This design was run with modified .lib files in place of the original ASAP7 PDK's. Gate delays, capacitances and power were changed (see the excerpt below), so these are not the results of the original ASAP7. The PDK's .lef, .gds and wire RC files are unchanged.

<file path="config.mk">
export PLATFORM = asap7
export DESIGN_NAME = card_dealer_ctrl
export DESIGN_NICKNAME = d
export VERILOG_FILES = /design/src/rtl/card_pkg.sv /design/src/rtl/deck_tracker.sv /design/src/rtl/card_dealer_ctrl.sv
export SDC_FILE = /design/constraint.sdc
export NUM_CORES = 1
export LEC_CHECK = 0
export BC_NLDM_LIB_FILES = /design/modified/asap7sc7p5t_AO_RVT_FF_nldm_211120.lib /design/modified/asap7sc7p5t_INVBUF_RVT_FF_nldm_220122.lib /design/modified/asap7sc7p5t_OA_RVT_FF_nldm_211120.lib /design/modified/asap7sc7p5t_SIMPLE_RVT_FF_nldm_211120.lib /design/modified/asap7sc7p5t_SEQ_RVT_FF_nldm_220123.lib
export BUFFER_PORTS_ARGS = -buffer_cell BUFx2_ASAP7_75t_R
export CAP_MARGIN = 20
export CORE_MARGIN = 1.2
export CORE_UTILIZATION = 45
export CORNER = BC
export DETAILED_ROUTE_END_ITERATION = 16
export PLACE_DENSITY = 0.61
export SYNTH_ARGS = -nofsm -noshare
export SYNTH_HDL_FRONTEND = slang
export SYNTH_SLANG_ARGS = --single-unit
</file>
<file path="constraint.sdc">
# times in ps, capacitances in fF
create_clock -name clk -period 590 [get_ports clk]
set_input_delay 59 -clock clk [delete_from_list [all_inputs] [get_ports clk]]
set_output_delay 59 -clock clk [all_outputs]
set_load 1 [all_outputs]
</file>
<file path="src/rtl/card_pkg.sv">
// Shared constants and index helpers for the card dealer: suit codes, deck geometry,
// controller state encoding and grant IDs.
package card_pkg;

  localparam logic [1:0] SUIT_DIAMOND = 2'd0;
  localparam logic [1:0] SUIT_CLUB    = 2'd1;
  localparam logic [1:0] SUIT_HEART   = 2'd2;
  localparam logic [1:0] SUIT_SPADE   = 2'd3;

  localparam int RANKS     = 13;
  localparam int DECK_SIZE = 52;

  localparam logic [1:0] ST_IDLE = 2'd0;
  localparam logic [1:0] ST_DRAW = 2'd1;
  localparam logic [1:0] ST_SCAN = 2'd2;

  localparam logic GNT_PLAYER = 1'b0;
  localparam logic GNT_DEALER = 1'b1;

  // Invalid ranks may yield out-of-deck indices; callers gate on rank_valid.
  function automatic logic [5:0] card_idx(input logic [3:0] value, input logic [1:0] suit);
    return 6'(suit) * 6'(RANKS) + 6'(value) - 6'd1;
  endfunction

  function automatic logic rank_valid(input logic [3:0] value);
    return (value >= 4'd1) && (value <= 4'(RANKS));
  endfunction

  function automatic logic [1:0] idx_suit(input logic [5:0] idx);
    logic [1:0] s;
    if (idx >= 6'(3 * RANKS))      s = SUIT_SPADE;
    else if (idx >= 6'(2 * RANKS)) s = SUIT_HEART;
    else if (idx >= 6'(RANKS))     s = SUIT_CLUB;
    else                           s = SUIT_DIAMOND;
    return s;
  endfunction

  function automatic logic [3:0] idx_rank(input logic [5:0] idx);
    return 4'(idx - 6'(idx_suit(idx)) * 6'(RANKS)) + 4'd1;
  endfunction

endpackage

</file>
<file path="src/rtl/deck_tracker.sv">
// Holds the dealt-card mask and the undealt count; tests one index combinationally,
// marks one index or clears the whole deck per clock.
module deck_tracker
  import card_pkg::*;
(
  input  logic       clk,
  input  logic       rst,
  input  logic [5:0] test_idx_i,
  output logic       test_free_o,
  input  logic       mark_i,
  input  logic [5:0] mark_idx_i,
  input  logic       clear_all_i,
  output logic [5:0] cards_left_o
);

  logic [DECK_SIZE-1:0] mask_q, mask_d;
  logic [5:0]           left_q, left_d;
  logic                 mark_ok;

  assign test_free_o  = (test_idx_i < 6'(DECK_SIZE)) && !mask_q[test_idx_i];
  assign cards_left_o = left_q;

  // Guarding on an unmarked bit keeps the count consistent with the mask and off zero.
  assign mark_ok = (mark_idx_i < 6'(DECK_SIZE)) && !mask_q[mark_idx_i] && (left_q != 6'd0);

  always_comb begin
    mask_d = mask_q;
    left_d = left_q;
    if (clear_all_i) begin
      mask_d = '0;
      left_d = 6'(DECK_SIZE);
    end else if (mark_i && mark_ok) begin
      mask_d[mark_idx_i] = 1'b1;
      left_d             = left_q - 6'd1;
    end
  end

  always_ff @(posedge clk or posedge rst) begin
    if (rst) begin
      mask_q <= '0;
      left_q <= 6'(DECK_SIZE);
    end else begin
      mask_q <= mask_d;
      left_q <= left_d;
    end
  end

endmodule

</file>
<file path="src/rtl/card_dealer_ctrl.sv">
// Draw controller: arbitrates player/dealer requests, retries RNG samples against the
// dealt mask, and falls back to a linear scan so every granted draw completes.
module card_dealer_ctrl
  import card_pkg::*;
#(
  parameter int MAX_RETRY = 8
) (
  input  logic       clk,
  input  logic       rst,
  input  logic       player_req_i,
  input  logic       dealer_req_i,
  input  logic       shuffle_i,
  input  logic [3:0] rng_value_i,
  input  logic [1:0] rng_suit_i,
  output logic       player_ack_o,
  output logic       dealer_ack_o,
  output logic [3:0] card_value_o,
  output logic [1:0] card_suit_o,
  output logic       busy_o,
  output logic       deck_empty_o,
  output logic [5:0] cards_left_o
);

  localparam int RW = (MAX_RETRY > 1) ? $clog2(MAX_RETRY) : 1;
  localparam logic [RW-1:0] RETRY_LAST = RW'(MAX_RETRY - 1);

  logic [1:0]    state_q, state_d;
  logic          last_grant_q, last_grant_d;
  logic          gnt_q, gnt_d;
  logic [RW-1:0] retry_q, retry_d;
  logic [5:0]    scan_idx_q, scan_idx_d;
  logic [3:0]    samp_value_q, samp_value_d;
  logic [1:0]    samp_suit_q, samp_suit_d;
  logic          shuffle_pend_q, shuffle_pend_d;
  logic          player_ack_q, player_ack_d;
  logic          dealer_ack_q, dealer_ack_d;
  logic [3:0]    card_value_q, card_value_d;
  logic [1:0]    card_suit_q, card_suit_d;

  logic [5:0] test_idx;
  logic [5:0] cards_left;
  logic       test_free, hit, mark, clear_all, deck_empty;
  logic       grant_en, grant_id;
  logic [3:0] deliver_value;
  logic [1:0] deliver_suit;

  deck_tracker u_deck (
    .clk          (clk),
    .rst          (rst),
    .test_idx_i   (test_idx),
    .test_free_o  (test_free),
    .mark_i       (mark),
    .mark_idx_i   (test_idx),
    .clear_all_i  (clear_all),
    .cards_left_o (cards_left)
  );

  assign deck_empty = (cards_left == 6'd0);

  // An invalid rank can alias onto a real index, so validity gates the hit, not just the tracker.
  always_comb begin
    test_idx      = (state_q == ST_SCAN) ? scan_idx_q : card_idx(samp_value_q, samp_suit_q);
    hit           = test_free && ((state_q == ST_SCAN) || rank_valid(samp_value_q));
    deliver_value = (state_q == ST_SCAN) ? idx_rank(scan_idx_q) : samp_value_q;
    deliver_suit  = (state_q == ST_SCAN) ? idx_suit(scan_idx_q) : samp_suit_q;
    grant_id      = (player_req_i && (!dealer_req_i || last_grant_q == GNT_DEALER))
                    ? GNT_PLAYER : GNT_DEALER;
    grant_en      = player_req_i || dealer_req_i;
  end

  always_comb begin
    state_d        = state_q;
    last_grant_d   = last_grant_q;
    gnt_d          = gnt_q;
    retry_d        = retry_q;
    scan_idx_d     = scan_idx_q;
    samp_value_d   = samp_value_q;
    samp_suit_d    = samp_suit_q;
    shuffle_pend_d = shuffle_pend_q;
    card_value_d   = card_value_q;
    card_suit_d    = card_suit_q;
    player_ack_d   = 1'b0;
    dealer_ack_d   = 1'b0;
    mark           = 1'b0;
    clear_all      = 1'b0;

    if (state_q != ST_IDLE && shuffle_i) shuffle_pend_d = 1'b1;

    case (state_q)
      ST_IDLE: begin
        if (shuffle_i || shuffle_pend_q) begin
          clear_all      = 1'b1;
          shuffle_pend_d = 1'b0;
        end else if (!player_ack_q && !dealer_ack_q && !deck_empty && grant_en) begin
          gnt_d        = grant_id;
          last_grant_d = grant_id;
          samp_value_d = rng_value_i;
          samp_suit_d  = rng_suit_i;
          retry_d      = '0;
          state_d      = ST_DRAW;
        end
      end
      ST_DRAW, ST_SCAN: begin
        if (hit) begin
          mark         = 1'b1;
          card_value_d = deliver_value;
          card_suit_d  = deliver_suit;
          player_ack_d = (gnt_q == GNT_PLAYER);
          dealer_ack_d = (gnt_q == GNT_DEALER);
          state_d      = ST_IDLE;
        end else if (state_q == ST_SCAN) begin
          scan_idx_d = scan_idx_q + 6'd1;
        end else if (retry_q != RETRY_LAST) begin
          samp_value_d = rng_value_i;
          samp_suit_d  = rng_suit_i;
          retry_d      = retry_q + RW'(1);
        end else begin
          scan_idx_d = 6'd0;
          state_d    = ST_SCAN;
        end
      end
      default: state_d = ST_IDLE;
    endcase
  end

  always_ff @(posedge clk or posedge rst) begin
    if (rst) begin
      state_q        <= ST_IDLE;
      last_grant_q   <= GNT_DEALER;
      gnt_q          <= GNT_PLAYER;
      retry_q        <= '0;
      scan_idx_q     <= 6'd0;
      samp_value_q   <= 4'd0;
      samp_suit_q    <= 2'd0;
      shuffle_pend_q <= 1'b0;
      player_ack_q   <= 1'b0;
      dealer_ack_q   <= 1'b0;
      card_value_q   <= 4'd0;
      card_suit_q    <= 2'd0;
    end else begin
      state_q        <= state_d;
      last_grant_q   <= last_grant_d;
      gnt_q          <= gnt_d;
      retry_q        <= retry_d;
      scan_idx_q     <= scan_idx_d;
      samp_value_q   <= samp_value_d;
      samp_suit_q    <= samp_suit_d;
      shuffle_pend_q <= shuffle_pend_d;
      player_ack_q   <= player_ack_d;
      dealer_ack_q   <= dealer_ack_d;
      card_value_q   <= card_value_d;
      card_suit_q    <= card_suit_d;
    end
  end

  assign player_ack_o = player_ack_q;
  assign dealer_ack_o = dealer_ack_q;
  assign card_value_o = card_value_q;
  assign card_suit_o  = card_suit_q;
  assign busy_o       = (state_q != ST_IDLE);
  assign deck_empty_o = deck_empty;
  assign cards_left_o = cards_left;

endmodule

</file>
<file path="asap7_excerpts/config.mk">
# From asap7/config.mk (excerpt)
# A value set with ?= is a default, which the design's own settings replace.
export DONT_USE_CELLS          = *x1p*_ASAP7* *xp*_ASAP7*
export DONT_USE_CELLS          += SDF* ICG*
export IO_PLACER_H             ?= M4
export IO_PLACER_V             ?= M5
export MIN_ROUTING_LAYER       ?= M2
export MIN_CLK_ROUTING_LAYER   ?= M4
export MAX_ROUTING_LAYER       ?= M7
</file>
<file path="asap7_excerpts/tech.lef">
# From asap7/lef/asap7_tech_1x_201209.lef (excerpt)
LAYER M2
  TYPE ROUTING ;
  DIRECTION HORIZONTAL ;
  WIDTH 0.018 ;
  PITCH 0.045 0.036 ;
END M2
LAYER M3
  TYPE ROUTING ;
  DIRECTION VERTICAL ;
  PITCH 0.036 ;
  WIDTH 0.018 ;
END M3
LAYER M4
  TYPE ROUTING ;
  DIRECTION HORIZONTAL ;
  PITCH 0.048 ;
  WIDTH 0.024 ;
END M4
LAYER M5
  TYPE ROUTING ;
  DIRECTION VERTICAL ;
  PITCH 0.048 ;
  WIDTH 0.024 ;
END M5
LAYER M6
  TYPE ROUTING ;
  DIRECTION HORIZONTAL ;
  PITCH 0.064 ;
  WIDTH 0.032 ;
END M6
LAYER M7
  TYPE ROUTING ;
  DIRECTION VERTICAL ;
  PITCH 0.064 ;
  WIDTH 0.032 ;
  TYPE ROUTING ;
  DIRECTION VERTICAL ;
END M7
# From asap7/lef/asap7sc7p5t_28_R_1x_220121a.lef (excerpt)
SITE asap7sc7p5t
  CLASS CORE ;
  SIZE 0.054 BY 0.270 ;
END asap7sc7p5t
</file>
<file path="asap7_excerpts/setRC.tcl">
# From asap7/setRC.tcl (excerpt)
# kohm/um and fF/um, for estimates until the routed wires are extracted.
set_layer_rc -layer M2 -resistance 4.62311E-02 -capacitance 1.84542E-01
set_layer_rc -layer M3 -resistance 3.63251E-02 -capacitance 1.53955E-01
set_layer_rc -layer M4 -resistance 2.03083E-02 -capacitance 1.89434E-01
set_layer_rc -layer M5 -resistance 1.93005E-02 -capacitance 1.71593E-01
set_layer_rc -layer M6 -resistance 1.18619E-02 -capacitance 1.76146E-01
set_layer_rc -layer M7 -resistance 1.25311E-02 -capacitance 1.47030E-01
set_wire_rc -signal -resistance 3.23151E-02 -capacitance 1.73323E-01
set_wire_rc -clock -resistance 5.13971E-02 -capacitance 1.44549E-01
</file>
<file path="asap7_excerpts/modified/cells.lib">
/* modified .lib: these are not the original PDK's values */
/* Excerpt of the modified library that the flow read. It holds, for a selection of cell families,
   the type with the most total area after synthesis. It also covers part of the worst setup path
   after synthesis. Some of that path's arcs have their delay table, with only the index points near
   the path's slews and loads. Where several tables fit an arc's edges, the slowest sets its delay;
   tables that set no delay on this path are left out. Further tables are examples, with their first
   few index points only. All files have the units and conditions of the first. Everything else is
   left out. */
/* /design/modified/asap7sc7p5t_AO_RVT_FF_nldm_211120.lib (modified) */
library (asap7sc7p5t_AO_RVT_FF_nldm_211120) {
  delay_model : table_lookup;
  capacitive_load_unit (1,ff);
  leakage_power_unit : "1pW";
  time_unit : "1ps";
  voltage_unit : "1V";
  input_threshold_pct_fall : 50;
  input_threshold_pct_rise : 50;
  nom_voltage : 0.77;
  output_threshold_pct_fall : 50;
  output_threshold_pct_rise : 50;
  slew_lower_threshold_pct_fall : 10;
  slew_lower_threshold_pct_rise : 10;
  slew_upper_threshold_pct_fall : 90;
  slew_upper_threshold_pct_rise : 90;
  lu_table_template (delay_template_7x7_x1) {
    variable_1 : input_net_transition;
    variable_2 : total_output_net_capacitance;
  }
  power_lut_template (power_template_7x7_x1) {
    variable_1 : input_transition_time;
    variable_2 : total_output_net_capacitance;
  }
  cell (AO21x1_ASAP7_75t_R) {
    area : 0.08748;
    pin (Y) {
      direction : output;
      function : "(A1 * A2) + (B)";
      timing () {
        related_pin : "B";
        timing_sense : positive_unate;
        timing_type : combinational;
        when : "(!A1 * A2)";
        cell_fall (delay_template_7x7_x1) {
          index_1 ("10, 20");
          index_2 ("2.88, 5.76");
          values ( \
            "30.0106, 39.4336", \
            "32.9116, 42.3391" \
          );
        }
      }
    }
    pin (A1) {
      direction : input;
      capacitance : 0.564207;
      rise_capacitance : 0.564207;
      fall_capacitance : 0.556553;
    }
    pin (A2) {
      direction : input;
      capacitance : 0.577097;
      rise_capacitance : 0.577097;
      fall_capacitance : 0.576941;
    }
    pin (B) {
      direction : input;
      capacitance : 0.577361;
      rise_capacitance : 0.570404;
      fall_capacitance : 0.577361;
    }
  }
  cell (AO32x1_ASAP7_75t_R) {
    area : 0.11664;
    leakage_power () {
      value : 73.7549;
    }
    pin (Y) {
      direction : output;
      function : "(A1 * A2 * A3) + (B1 * B2)";
      internal_power () {
        related_pin : "B2";
        when : "(!A1 * !A2 * !A3 * B1)";
        rise_power (power_template_7x7_x1) {
          index_1 ("5, 10");
          index_2 ("0.72, 1.44");
          values ( \
            "0.15355, 0.159136", \
            "0.14918, 0.154376" \
          );
        }
      }
    }
    pin (A1) {
      direction : input;
      capacitance : 0.505899;
      rise_capacitance : 0.50144;
      fall_capacitance : 0.505899;
    }
    pin (A2) {
      direction : input;
      capacitance : 0.427461;
      rise_capacitance : 0.427461;
      fall_capacitance : 0.424413;
    }
    pin (A3) {
      direction : input;
      capacitance : 0.470878;
      rise_capacitance : 0.470878;
      fall_capacitance : 0.467587;
    }
    pin (B1) {
      direction : input;
      capacitance : 0.442177;
      rise_capacitance : 0.441495;
      fall_capacitance : 0.442177;
    }
    pin (B2) {
      direction : input;
      capacitance : 0.403211;
      rise_capacitance : 0.403211;
      fall_capacitance : 0.398539;
    }
  }
}
/* /design/modified/asap7sc7p5t_INVBUF_RVT_FF_nldm_220122.lib (modified) */
library (asap7sc7p5t_INVBUF_RVT_FF_nldm_211120) {
  lu_table_template (delay_template_7x7_x1) {
    variable_1 : input_net_transition;
    variable_2 : total_output_net_capacitance;
  }
  cell (BUFx2_ASAP7_75t_R) {
    area : 0.0729;
    leakage_power () {
      value : 55.6663;
    }
    pin (Y) {
      direction : output;
      function : "A";
    }
    pin (A) {
      direction : input;
      capacitance : 0.473174;
      rise_capacitance : 0.473174;
      fall_capacitance : 0.472899;
    }
  }
  cell (BUFx6f_ASAP7_75t_R) {
    area : 0.1458;
    pin (Y) {
      direction : output;
      function : "A";
      timing () {
        related_pin : "A";
        timing_sense : positive_unate;
        timing_type : combinational;
        cell_rise (delay_template_7x7_x1) {
          index_1 ("10, 20");
          index_2 ("2.88, 5.76, 11.52");
          values ( \
            "14.796, 16.7565, 20.1345", \
            "17.7369, 19.7201, 23.1127" \
          );
        }
      }
    }
    pin (A) {
      direction : input;
      capacitance : 1.09319;
      rise_capacitance : 1.09319;
      fall_capacitance : 1.09029;
    }
  }
  cell (INVx1_ASAP7_75t_R) {
    area : 0.04374;
    leakage_power () {
      value : 25.4406;
    }
    pin (Y) {
      direction : output;
      function : "!A";
      timing () {
        related_pin : "A";
        timing_sense : negative_unate;
        timing_type : combinational;
        cell_fall (delay_template_7x7_x1) {
          index_1 ("10, 20, 40");
          index_2 ("1.44, 2.88");
          values ( \
            "7.30177, 10.4601", \
            "9.34738, 13.2102", \
            "11.9754, 17.1988" \
          );
        }
      }
    }
    pin (A) {
      direction : input;
      capacitance : 0.560647;
      rise_capacitance : 0.560616;
      fall_capacitance : 0.560647;
    }
  }
}
/* /design/modified/asap7sc7p5t_OA_RVT_FF_nldm_211120.lib (modified) */
library (asap7sc7p5t_OA_RVT_FF_nldm_211120) {
  lu_table_template (delay_template_7x7_x1) {
    variable_1 : input_net_transition;
    variable_2 : total_output_net_capacitance;
  }
  cell (OA21x2_ASAP7_75t_R) {
    area : 0.10206;
    leakage_power () {
      value : 103.002;
    }
    pin (Y) {
      direction : output;
      function : "(A1 * B) + (A2 * B)";
      timing () {
        related_pin : "A1";
        timing_sense : positive_unate;
        timing_type : combinational;
        cell_rise (delay_template_7x7_x1) {
          index_1 ("5, 10");
          index_2 ("1.44, 2.88");
          values ( \
            "17.6737, 20.5333", \
            "19.3252, 22.1854" \
          );
        }
      }
    }
    pin (A1) {
      direction : input;
      capacitance : 0.661642;
      rise_capacitance : 0.652828;
      fall_capacitance : 0.661642;
    }
    pin (A2) {
      direction : input;
      capacitance : 0.693884;
      rise_capacitance : 0.693884;
      fall_capacitance : 0.69381;
    }
    pin (B) {
      direction : input;
      capacitance : 0.680863;
      rise_capacitance : 0.680863;
      fall_capacitance : 0.6733;
    }
  }
}
/* /design/modified/asap7sc7p5t_SIMPLE_RVT_FF_nldm_211120.lib (modified) */
library (asap7sc7p5t_SIMPLE_RVT_FF_nldm_250407) {
  lu_table_template (delay_template_7x7) {
    variable_1 : input_net_transition;
    variable_2 : total_output_net_capacitance;
  }
  power_lut_template (power_template_7x7) {
    variable_1 : input_transition_time;
    variable_2 : total_output_net_capacitance;
  }
  cell (AND3x1_ASAP7_75t_R) {
    area : 0.08748;
    cell_leakage_power : 37.3997;
    leakage_power () {
      value : 37.3997;
    }
    pin (Y) {
      direction : output;
      function : "(A * B * C)";
      timing () {
        related_pin : "B";
        timing_sense : positive_unate;
        timing_type : combinational;
        cell_fall (delay_template_7x7) {
          index_1 ("10, 20, 40");
          index_2 ("0.72, 1.44");
          values ( \
            "16.2431, 18.7492", \
            "19.7133, 22.2819", \
            "24.4729, 27.1361" \
          );
        }
      }
      internal_power () {
        related_pin : "C";
        rise_power (power_template_7x7) {
          index_1 ("5, 10");
          index_2 ("0.72, 1.44");
          values ( \
            "0.351261, 0.3608", \
            "0.340904, 0.35034" \
          );
        }
      }
    }
    pin (A) {
      direction : input;
      capacitance : 0.705588;
      rise_capacitance : 0.704616;
      fall_capacitance : 0.705588;
    }
    pin (B) {
      direction : input;
      capacitance : 0.661443;
      rise_capacitance : 0.661443;
      fall_capacitance : 0.649378;
    }
    pin (C) {
      direction : input;
      capacitance : 0.69705;
      rise_capacitance : 0.69705;
      fall_capacitance : 0.684156;
    }
  }
  cell (FAx1_ASAP7_75t_R) {
    area : 0.20412;
    cell_leakage_power : 120.707;
    leakage_power () {
      value : 120.707;
    }
    pin (CON) {
      direction : output;
      function : "(!A * !B) + (!A * !CI) + (!B * !CI)";
      timing () {
        related_pin : "A";
        timing_sense : negative_unate;
        timing_type : combinational;
        when : "(B * !CI)";
        cell_rise (delay_template_7x7) {
          index_1 ("10, 20, 40");
          index_2 ("1.44, 2.88, 5.76");
          values ( \
            "19.7688, 27.4927, 42.8273", \
            "22.3203, 30.0636, 45.4356", \
            "26.7731, 34.9906, 50.4149" \
          );
        }
      }
    }
    pin (SN) {
      direction : output;
      function : "(A * B * !CI) + (A * !B * CI) + (!A * B * CI) + (!A * !B * !CI)";
    }
    pin (A) {
      direction : input;
      capacitance : 1.98198;
      rise_capacitance : 1.98198;
      fall_capacitance : 1.98016;
    }
    pin (B) {
      direction : input;
      capacitance : 2.17472;
      rise_capacitance : 2.17155;
      fall_capacitance : 2.17472;
    }
    pin (CI) {
      direction : input;
      capacitance : 1.60175;
      rise_capacitance : 1.59957;
      fall_capacitance : 1.60175;
    }
  }
  cell (NAND2x1_ASAP7_75t_R) {
    area : 0.08748;
    cell_leakage_power : 45.2741;
    leakage_power () {
      value : 45.2741;
    }
    pin (Y) {
      direction : output;
      function : "(!A) + (!B)";
      timing () {
        related_pin : "A";
        timing_sense : negative_unate;
        timing_type : combinational;
        cell_rise (delay_template_7x7) {
          index_1 ("5, 10");
          index_2 ("0.72, 1.44, 2.88");
          values ( \
            "10.8569, 13.6601, 19.109", \
            "13.1516, 15.9715, 21.4575" \
          );
        }
      }
    }
    pin (A) {
      direction : input;
      capacitance : 0.917133;
      rise_capacitance : 0.917133;
      fall_capacitance : 0.888513;
    }
    pin (B) {
      direction : input;
      capacitance : 0.918467;
      rise_capacitance : 0.917099;
      fall_capacitance : 0.918467;
    }
  }
  cell (NOR2x1_ASAP7_75t_R) {
    area : 0.08748;
    cell_leakage_power : 32.5698;
    leakage_power () {
      value : 32.5698;
    }
    pin (Y) {
      direction : output;
      function : "(!A * !B)";
      timing () {
        related_pin : "A";
        timing_sense : negative_unate;
        timing_type : combinational;
        cell_rise (delay_template_7x7) {
          index_1 ("5, 10, 20");
          index_2 ("0.72, 1.44, 2.88");
          values ( \
            "6.86443, 8.7756, 12.5136", \
            "8.09743, 10.0696, 13.8263", \
            "9.68593, 12.0373, 16.2116" \
          );
        }
      }
    }
    pin (A) {
      direction : input;
      capacitance : 1.10033;
      rise_capacitance : 1.06328;
      fall_capacitance : 1.10033;
    }
    pin (B) {
      direction : input;
      capacitance : 1.11523;
      rise_capacitance : 1.11523;
      fall_capacitance : 1.11325;
    }
  }
  cell (OR3x1_ASAP7_75t_R) {
    area : 0.08748;
    cell_leakage_power : 34.2191;
    leakage_power () {
      value : 34.2191;
    }
    pin (Y) {
      direction : output;
      function : "(A) + (B) + (C)";
      timing () {
        related_pin : "C";
        timing_sense : positive_unate;
        timing_type : combinational;
        cell_fall (delay_template_7x7) {
          index_1 ("10, 20");
          index_2 ("1.44, 2.88");
          values ( \
            "29.9262, 35.4193", \
            "32.1075, 37.6031" \
          );
        }
      }
    }
    pin (A) {
      direction : input;
      capacitance : 0.738675;
      rise_capacitance : 0.738675;
      fall_capacitance : 0.737288;
    }
    pin (B) {
      direction : input;
      capacitance : 0.692901;
      rise_capacitance : 0.67965;
      fall_capacitance : 0.692901;
    }
    pin (C) {
      direction : input;
      capacitance : 0.730283;
      rise_capacitance : 0.715474;
      fall_capacitance : 0.730283;
    }
  }
  cell (TIEHIx1_ASAP7_75t_R) {
    area : 0.04374;
    cell_leakage_power : 0.406478;
    leakage_power () {
      value : 0.406478;
    }
    pin (H) {
      direction : output;
      function : "1";
    }
  }
  cell (XNOR2x2_ASAP7_75t_R) {
    area : 0.16038;
    cell_leakage_power : 143.559;
    leakage_power () {
      value : 143.559;
    }
    pin (Y) {
      direction : output;
      function : "(A * B) + (!A * !B)";
    }
    pin (A) {
      direction : input;
      capacitance : 1.08224;
      rise_capacitance : 1.07583;
      fall_capacitance : 1.08224;
    }
    pin (B) {
      direction : input;
      capacitance : 1.01434;
      rise_capacitance : 1.01434;
      fall_capacitance : 0.918217;
    }
  }
  cell (XOR2x1_ASAP7_75t_R) {
    area : 0.17496;
    pin (Y) {
      direction : output;
      function : "(A * !B) + (!A * B)";
      timing () {
        related_pin : "B";
        timing_sense : positive_unate;
        timing_type : combinational;
        when : "!A";
        cell_fall (delay_template_7x7) {
          index_1 ("10, 20");
          index_2 ("1.44, 2.88");
          values ( \
            "20.4905, 23.0966", \
            "23.8261, 26.43" \
          );
        }
      }
    }
    pin (A) {
      direction : input;
      capacitance : 1.70045;
      rise_capacitance : 1.70045;
      fall_capacitance : 1.6877;
    }
    pin (B) {
      direction : input;
      capacitance : 1.69692;
      rise_capacitance : 1.69692;
      fall_capacitance : 1.63552;
    }
  }
}
/* /design/modified/asap7sc7p5t_SEQ_RVT_FF_nldm_220123.lib (modified) */
library (asap7sc7p5t_SEQ_RVT_FF_nldm_220123) {
  lu_table_template (delay_template_7x7) {
    variable_1 : input_net_transition;
    variable_2 : total_output_net_capacitance;
  }
  power_lut_template (passive_power_template_7x1) {
    variable_1 : input_transition_time;
  }
  cell (DFFASRHQNx1_ASAP7_75t_R) {
    area : 0.37908;
    leakage_power () {
      value : 169.697;
    }
    pin (QN) {
      direction : output;
      function : "IQN";
      timing () {
        related_pin : "CLK";
        timing_sense : non_unate;
        timing_type : rising_edge;
        cell_fall (delay_template_7x7) {
          index_1 ("5, 10");
          index_2 ("1.44, 2.88, 5.76");
          values ( \
            "68.7492, 79.4862, 95.8628", \
            "71.3624, 82.1007, 98.4723" \
          );
        }
      }
    }
    pin (CLK) {
      direction : input;
      capacitance : 0.452837;
      rise_capacitance : 0.452837;
      fall_capacitance : 0.452662;
      internal_power () {
        when : "(!D * !RESETN * !SETN * !QN)";
        rise_power (passive_power_template_7x1) {
          index_1 ("5, 10");
          values ( \
            "0.377985, 0.372516" \
          );
        }
      }
    }
    pin (D) {
      direction : input;
      capacitance : 0.561086;
      rise_capacitance : 0.561086;
      fall_capacitance : 0.55846;
    }
    pin (RESETN) {
      direction : input;
      capacitance : 0.722618;
      rise_capacitance : 0.722618;
      fall_capacitance : 0.720273;
    }
    pin (SETN) {
      direction : input;
      capacitance : 1.04801;
      rise_capacitance : 1.0459;
      fall_capacitance : 1.04801;
    }
    ff (IQN,IQNN) {
      clear : "!SETN";
      clocked_on : "CLK";
      next_state : "!D";
      preset : "!RESETN";
    }
  }
}
</file>
# results with the modified .lib
==> Cells and area after synthesis, for the excerpt's cell types <==
{ "synth_cells_by_type": {"columns": ["lib_cell", "count", "total_area_um2"], "rows": [
  ["DFFASRHQNx1", 86, 32.601],
  ["AO32x1", 38, 4.432],
  ["AND3x1", 47, 4.112],
  ["INVx1", 82, 3.587],
  ["OA21x2", 26, 2.654],
  ["AO21x1", 30, 2.624],
  ["OR3x1", 25, 2.187],
  ["BUFx2", 28, 2.041],
  ["BUFx6f", 11, 1.604],
  ["NAND2x1", 18, 1.575],
  ["FAx1", 4, 0.816],
  ["XNOR2x2", 5, 0.802],
  ["NOR2x1", 6, 0.525],
  ["XOR2x1", 2, 0.350],
  ["TIEHIx1", 1, 0.044],
  ["types not in the excerpt (28)", 162, 20.310],
  ["total", 571, 80.263]
]} }

==> Slew, load and delay along the worst setup path after synthesis <==
No wires, ideal clock.
{ "synth_path_start": {"kind": "register -> register", "launch_clk_at_ps": 0.0} }
{ "synth_path_arcs": {"columns": ["lib_cell", "pins", "edges", "input_slew_ps", "fanout", "load_fF", "arc_delay_ps"], "rows": [
  ["DFFASRHQNx1", "CLK to QN", "rise to fall", 0.0, 2, 2.69, 75.5],
  ["BUFx6f", "A to Y", "fall to fall", 43.9, 8, 7.74, 28.1],
  ["XOR2x1", "B to Y", "fall to fall", 13.1, 2, 2.41, 23.3],
  ["OR3x1", "C to Y", "fall to fall", 18.4, 1, 1.98, 33.8],
  ["FAx1", "A to CON", "fall to rise", 19.1, 3, 1.81, 24.1],
  ["INVx1", "A to Y", "rise to fall", 37.9, 2, 2.15, 14.2],
  ["FAx1", "CI to CON", "fall to rise", 17.5, 1, 1.08, 19.8],
  ["XOR2x2", "B to Y", "rise to fall", 30.8, 2, 1.67, 27.3],
  ["AO21x1", "B to Y", "fall to fall", 10.4, 4, 3.47, 32.1],
  ["AND3x1", "B to Y", "fall to fall", 27.3, 1, 0.40, 20.3],
  ["AO32x1", "B2 to Y", "fall to fall", 6.9, 2, 1.25, 31.7],
  ["AND2x2", "B to Y", "fall to fall", 16.0, 9, 4.89, 29.1],
  ["AOI221x1", "A2 to Y", "fall to rise", 21.2, 1, 0.68, 18.3],
  ["AND4x1", "D to Y", "rise to rise", 24.4, 1, 1.09, 32.5],
  ["BUFx6f", "A to Y", "rise to rise", 16.6, 10, 8.44, 20.3],
  ["AND2x4", "A to Y", "rise to rise", 13.9, 9, 5.84, 23.9],
  ["BUFx6f", "A to Y", "rise to rise", 16.9, 10, 4.59, 18.0],
  ["AO32x2", "A2 to Y", "rise to rise", 9.5, 1, 0.56, 27.2]
]} }
{ "synth_path_end": {"arrival_ps": 499.2, "t_required_ps": 564.3, "setup_slack_ps": 65.1} }

# results with the modified .lib
==> results.ini <==
[synth]
yosysTopAreaCell = DFFASRHQNx1
yosys.area_share.xor_xnor = 0.0225
yosys_warnings = 1
synth_comb_area_leader = compound AO/OA/AOI/OAI gates
netlist-cell-type-count = 43
sequential_fraction_of_the_synthesis_area = 0.406
synth-simple-area-share = 0.179
synth.top_cells.by_area = DFFASRHQNx1 (41%), AO32x1 (5.5%), AND3x1 (5.1%)
synthesized_area_per_cell_um2 = 0.141
synth_top_cell_area_share = 0.406
fraction_of_the_mapped_netlist_area_in_compound_gates = 0.272
post_synth_instance_area_um2 = 80.3
postSynthCellCount = 571
synth_fa_ha_area_frac = 0.0118
ys_seq_elements = 86

[die]
rows = 48
start_util = 0.466
i_o_pin_count = 27
design.core.area_um2 = 172
die_width_um = 15.8
die_area_um2 = 248
die_h_um = 15.8

[routing]
vias_per_cell = 7.68
route.vias.total = 5878
number_of_routed_nets_with_antenna_violations = 0
initialDrtViolationCount = 157
route.detailed.wl_per_inst_um = 2.24
detail_route.drc_violations = 0
finalWirelength_mm = 1.71
drt_first_pass_iters = 4

[cts]
cts_htree_levels = 3
cts_made_buffers = 9
cts_sinks = 86
clkTransAtPathRegs_ps = 21
cts.root.buffer_cell = BUFx4
clock_latency_ps = 55
cts-root-to-sink-buffers = 2
tritoncts_clock_tree = done

[place]
place.detailed.hpwl_mm = 1.20
place_congestion = 0.547
preCtsSetupSlack_ps = 10.0
port_buffers = 26

[grt]
grt_max_degree = 60
global_route.usage.m3 = 0.179
grt_use_m4 = 0.0175
grt_overflow_total = 0
grt.m2_usage = 0.201
grt_pass1_vias = 5331
grtUsageTotal = 0.0859
first_pass_grt_wire_length_mm = 2.77
globalRoute.busiestLayer = M2

[worst_setup_path]
worst_ep_required_time_ps = 624
timing.setup.critical_path_class = flip-flop to flip-flop
cp.arrival_ps = 597
critical_path_peak_fanout = 22
timing.critical_path.to_type = flip-flop
start_kind = flip-flop

[sta]
finalHoldWorstSlack_ps = 12.7
timing.final.max_slew_violations = 0
final-setup-viol-count = 0
fin_worst_skew_ps = 3.76
fin_crit_sh = 0.954
achievable-frequency_ghz = 1.78
timing.slew.headroom = 0.455
tightest_slew_ps = 174
setup-tns-final_ps = 0
unrepaired_setup_endpoints_after_global_routing = false
final_period_minus_worst_setup_slack_ps = 563
setup_ws_ps = 27.2
final_hold_viol_count = 0

[layout]
drive_above_1_share = 0.220
most-common-layout-cells = DFFASRHQNx1 (86), TIEHIx1 (86), INVx1 (81)
synthToLayoutAreaGrowth_pct = 9.50
fin_util = 0.511
antenna_cells_inserted = 0
final_net_count = 680

[hold_path]
holdCritPathClass = input port to asynchronous set/reset pin

[run_status]
status = finished clean

[job]
max_cap_viol_count = 0

[cell type report]
class	count	area, µm²
fillers	920	84.3
multi-input cells	348	39.0
flip-flops and latches	86	32.6
repair buffers	50	4.13
tie cells	86	3.76
inverters	84	3.75
well taps	96	2.80
clock buffers	13	1.71
clock inverters	2	0.146
[state kept, by name (all words and copies together), names as in the netlist]
signal	flops
player_ack_o	1
u_deck.cards_left_o	6
last_grant_q	1
gnt_q	1
u_deck.mask_q	52
dealer_ack_o	1
state_q	2
card_suit_o	2
card_value_o	4
samp_suit_q	2
samp_value_q	4
retry_q	3
shuffle_pend_q	1
scan_idx_q	6
[per-layer routing]
metal  share of wire  routed length [µm]  vias up
M7                 0                   0        -
M6                 0                   0        0
M5             0.016                  28        0
M4             0.083                 142       27
M3              0.52                 888      380
M2              0.38                 652     3337
M1                 -                   -     2134
[through the flow]
stage / cells / cell area, µm²
final: 765 / 87.9
after global placement: 743 / 85.3
after CTS: 759 / 87.3
after detailed placement: 743 / 85.3
after global routing: 765 / 87.9
after floorplan: 656 / 84.0
[synth_stat cells, drive strengths merged]
library cell,number
TIEHI,1
FA,4
MAJ,1
AO221,1
AO21,32
BUF,52
XNOR2,6
OA22,2
OAI22,11
OA33,3
INV,84
AOI22,3
XOR2,5
NOR2,6
OR3,25
NAND2,22
AO22,1
AOI211,17
OA31,2
AND5,2
OR2,4
OA211,2
AND4,15
AND2,14
AND3,47
OAI21,7
AOI21,23
OR4,12
AO32,48
DFFASRHQN,86
NAND3,5
AOI221,2
OA21,26
[logic make-up (layout without fill, tap and decap cells)]
group | Yosys count | after routing
fa+ha+maj | 5 | 5
xor+xnor | 11 | 11
buf+inv | 136 | 149
simple gates | 152 | 152
flops | 86 | 86
other cells | 1 | 86
compound gates | 180 | 180
[worst paths after layout]
| path | from | cells after the start | endpoint | slack [ps] |
|---|---|---|---|---|
| max in group asynchronous | rst | 4 | u_deck.mask_q[35]$_DFFE_PP0P_ | 458 |
| hold / removal | rst | 3 | u_deck.cards_left_o[3]$_DFFE_PP0P_ | 13 |
| setup reg to reg | samp_suit_q[1]$_DFFE_PP0P_ | 16 | card_value_o[1]$_DFFE_PP0P_ | 27 |
| setup / recovery | samp_suit_q[1]$_DFFE_PP0P_ | 16 | card_value_o[1]$_DFFE_PP0P_ | 27 |
| min in group clk | rng_suit_i[0] | 3 | samp_suit_q[0]$_DFFE_PP0P_ | 13 |
| hold reg to reg | u_deck.mask_q[12]$_DFFE_PP0P_ | 1 | u_deck.mask_q[12]$_DFFE_PP0P_ | 64 |
[worst max-delay path: stages (launching register included)]
cell and delay, ps:
DFFASRHQNx1 93, XOR2x1 35, OR3x1 36, FAx1 26, INVx1 15, FAx1 21, XOR2x2 28, AO21x1 34
AND3x1 22, AO32x1 33, AND2x2 33, AOI221x1 22, AND4x2 45, BUFx4f 33, NAND2x2 24, BUFx3 23
AOI21x1 12
[timing repair]
action / 4_1_cts / 5_1_grt
setup buffers: 0 / 6
gates resized for setup: 0 / 2
hold endpoints to repair: 6 / 0
hold buffers: 1 / 0
setup endpoints to repair: 0 / 9
Power is left out: the tool's default activity adds up to more than one toggle a clock period on the data nets, which glitch-free logic cannot reach.
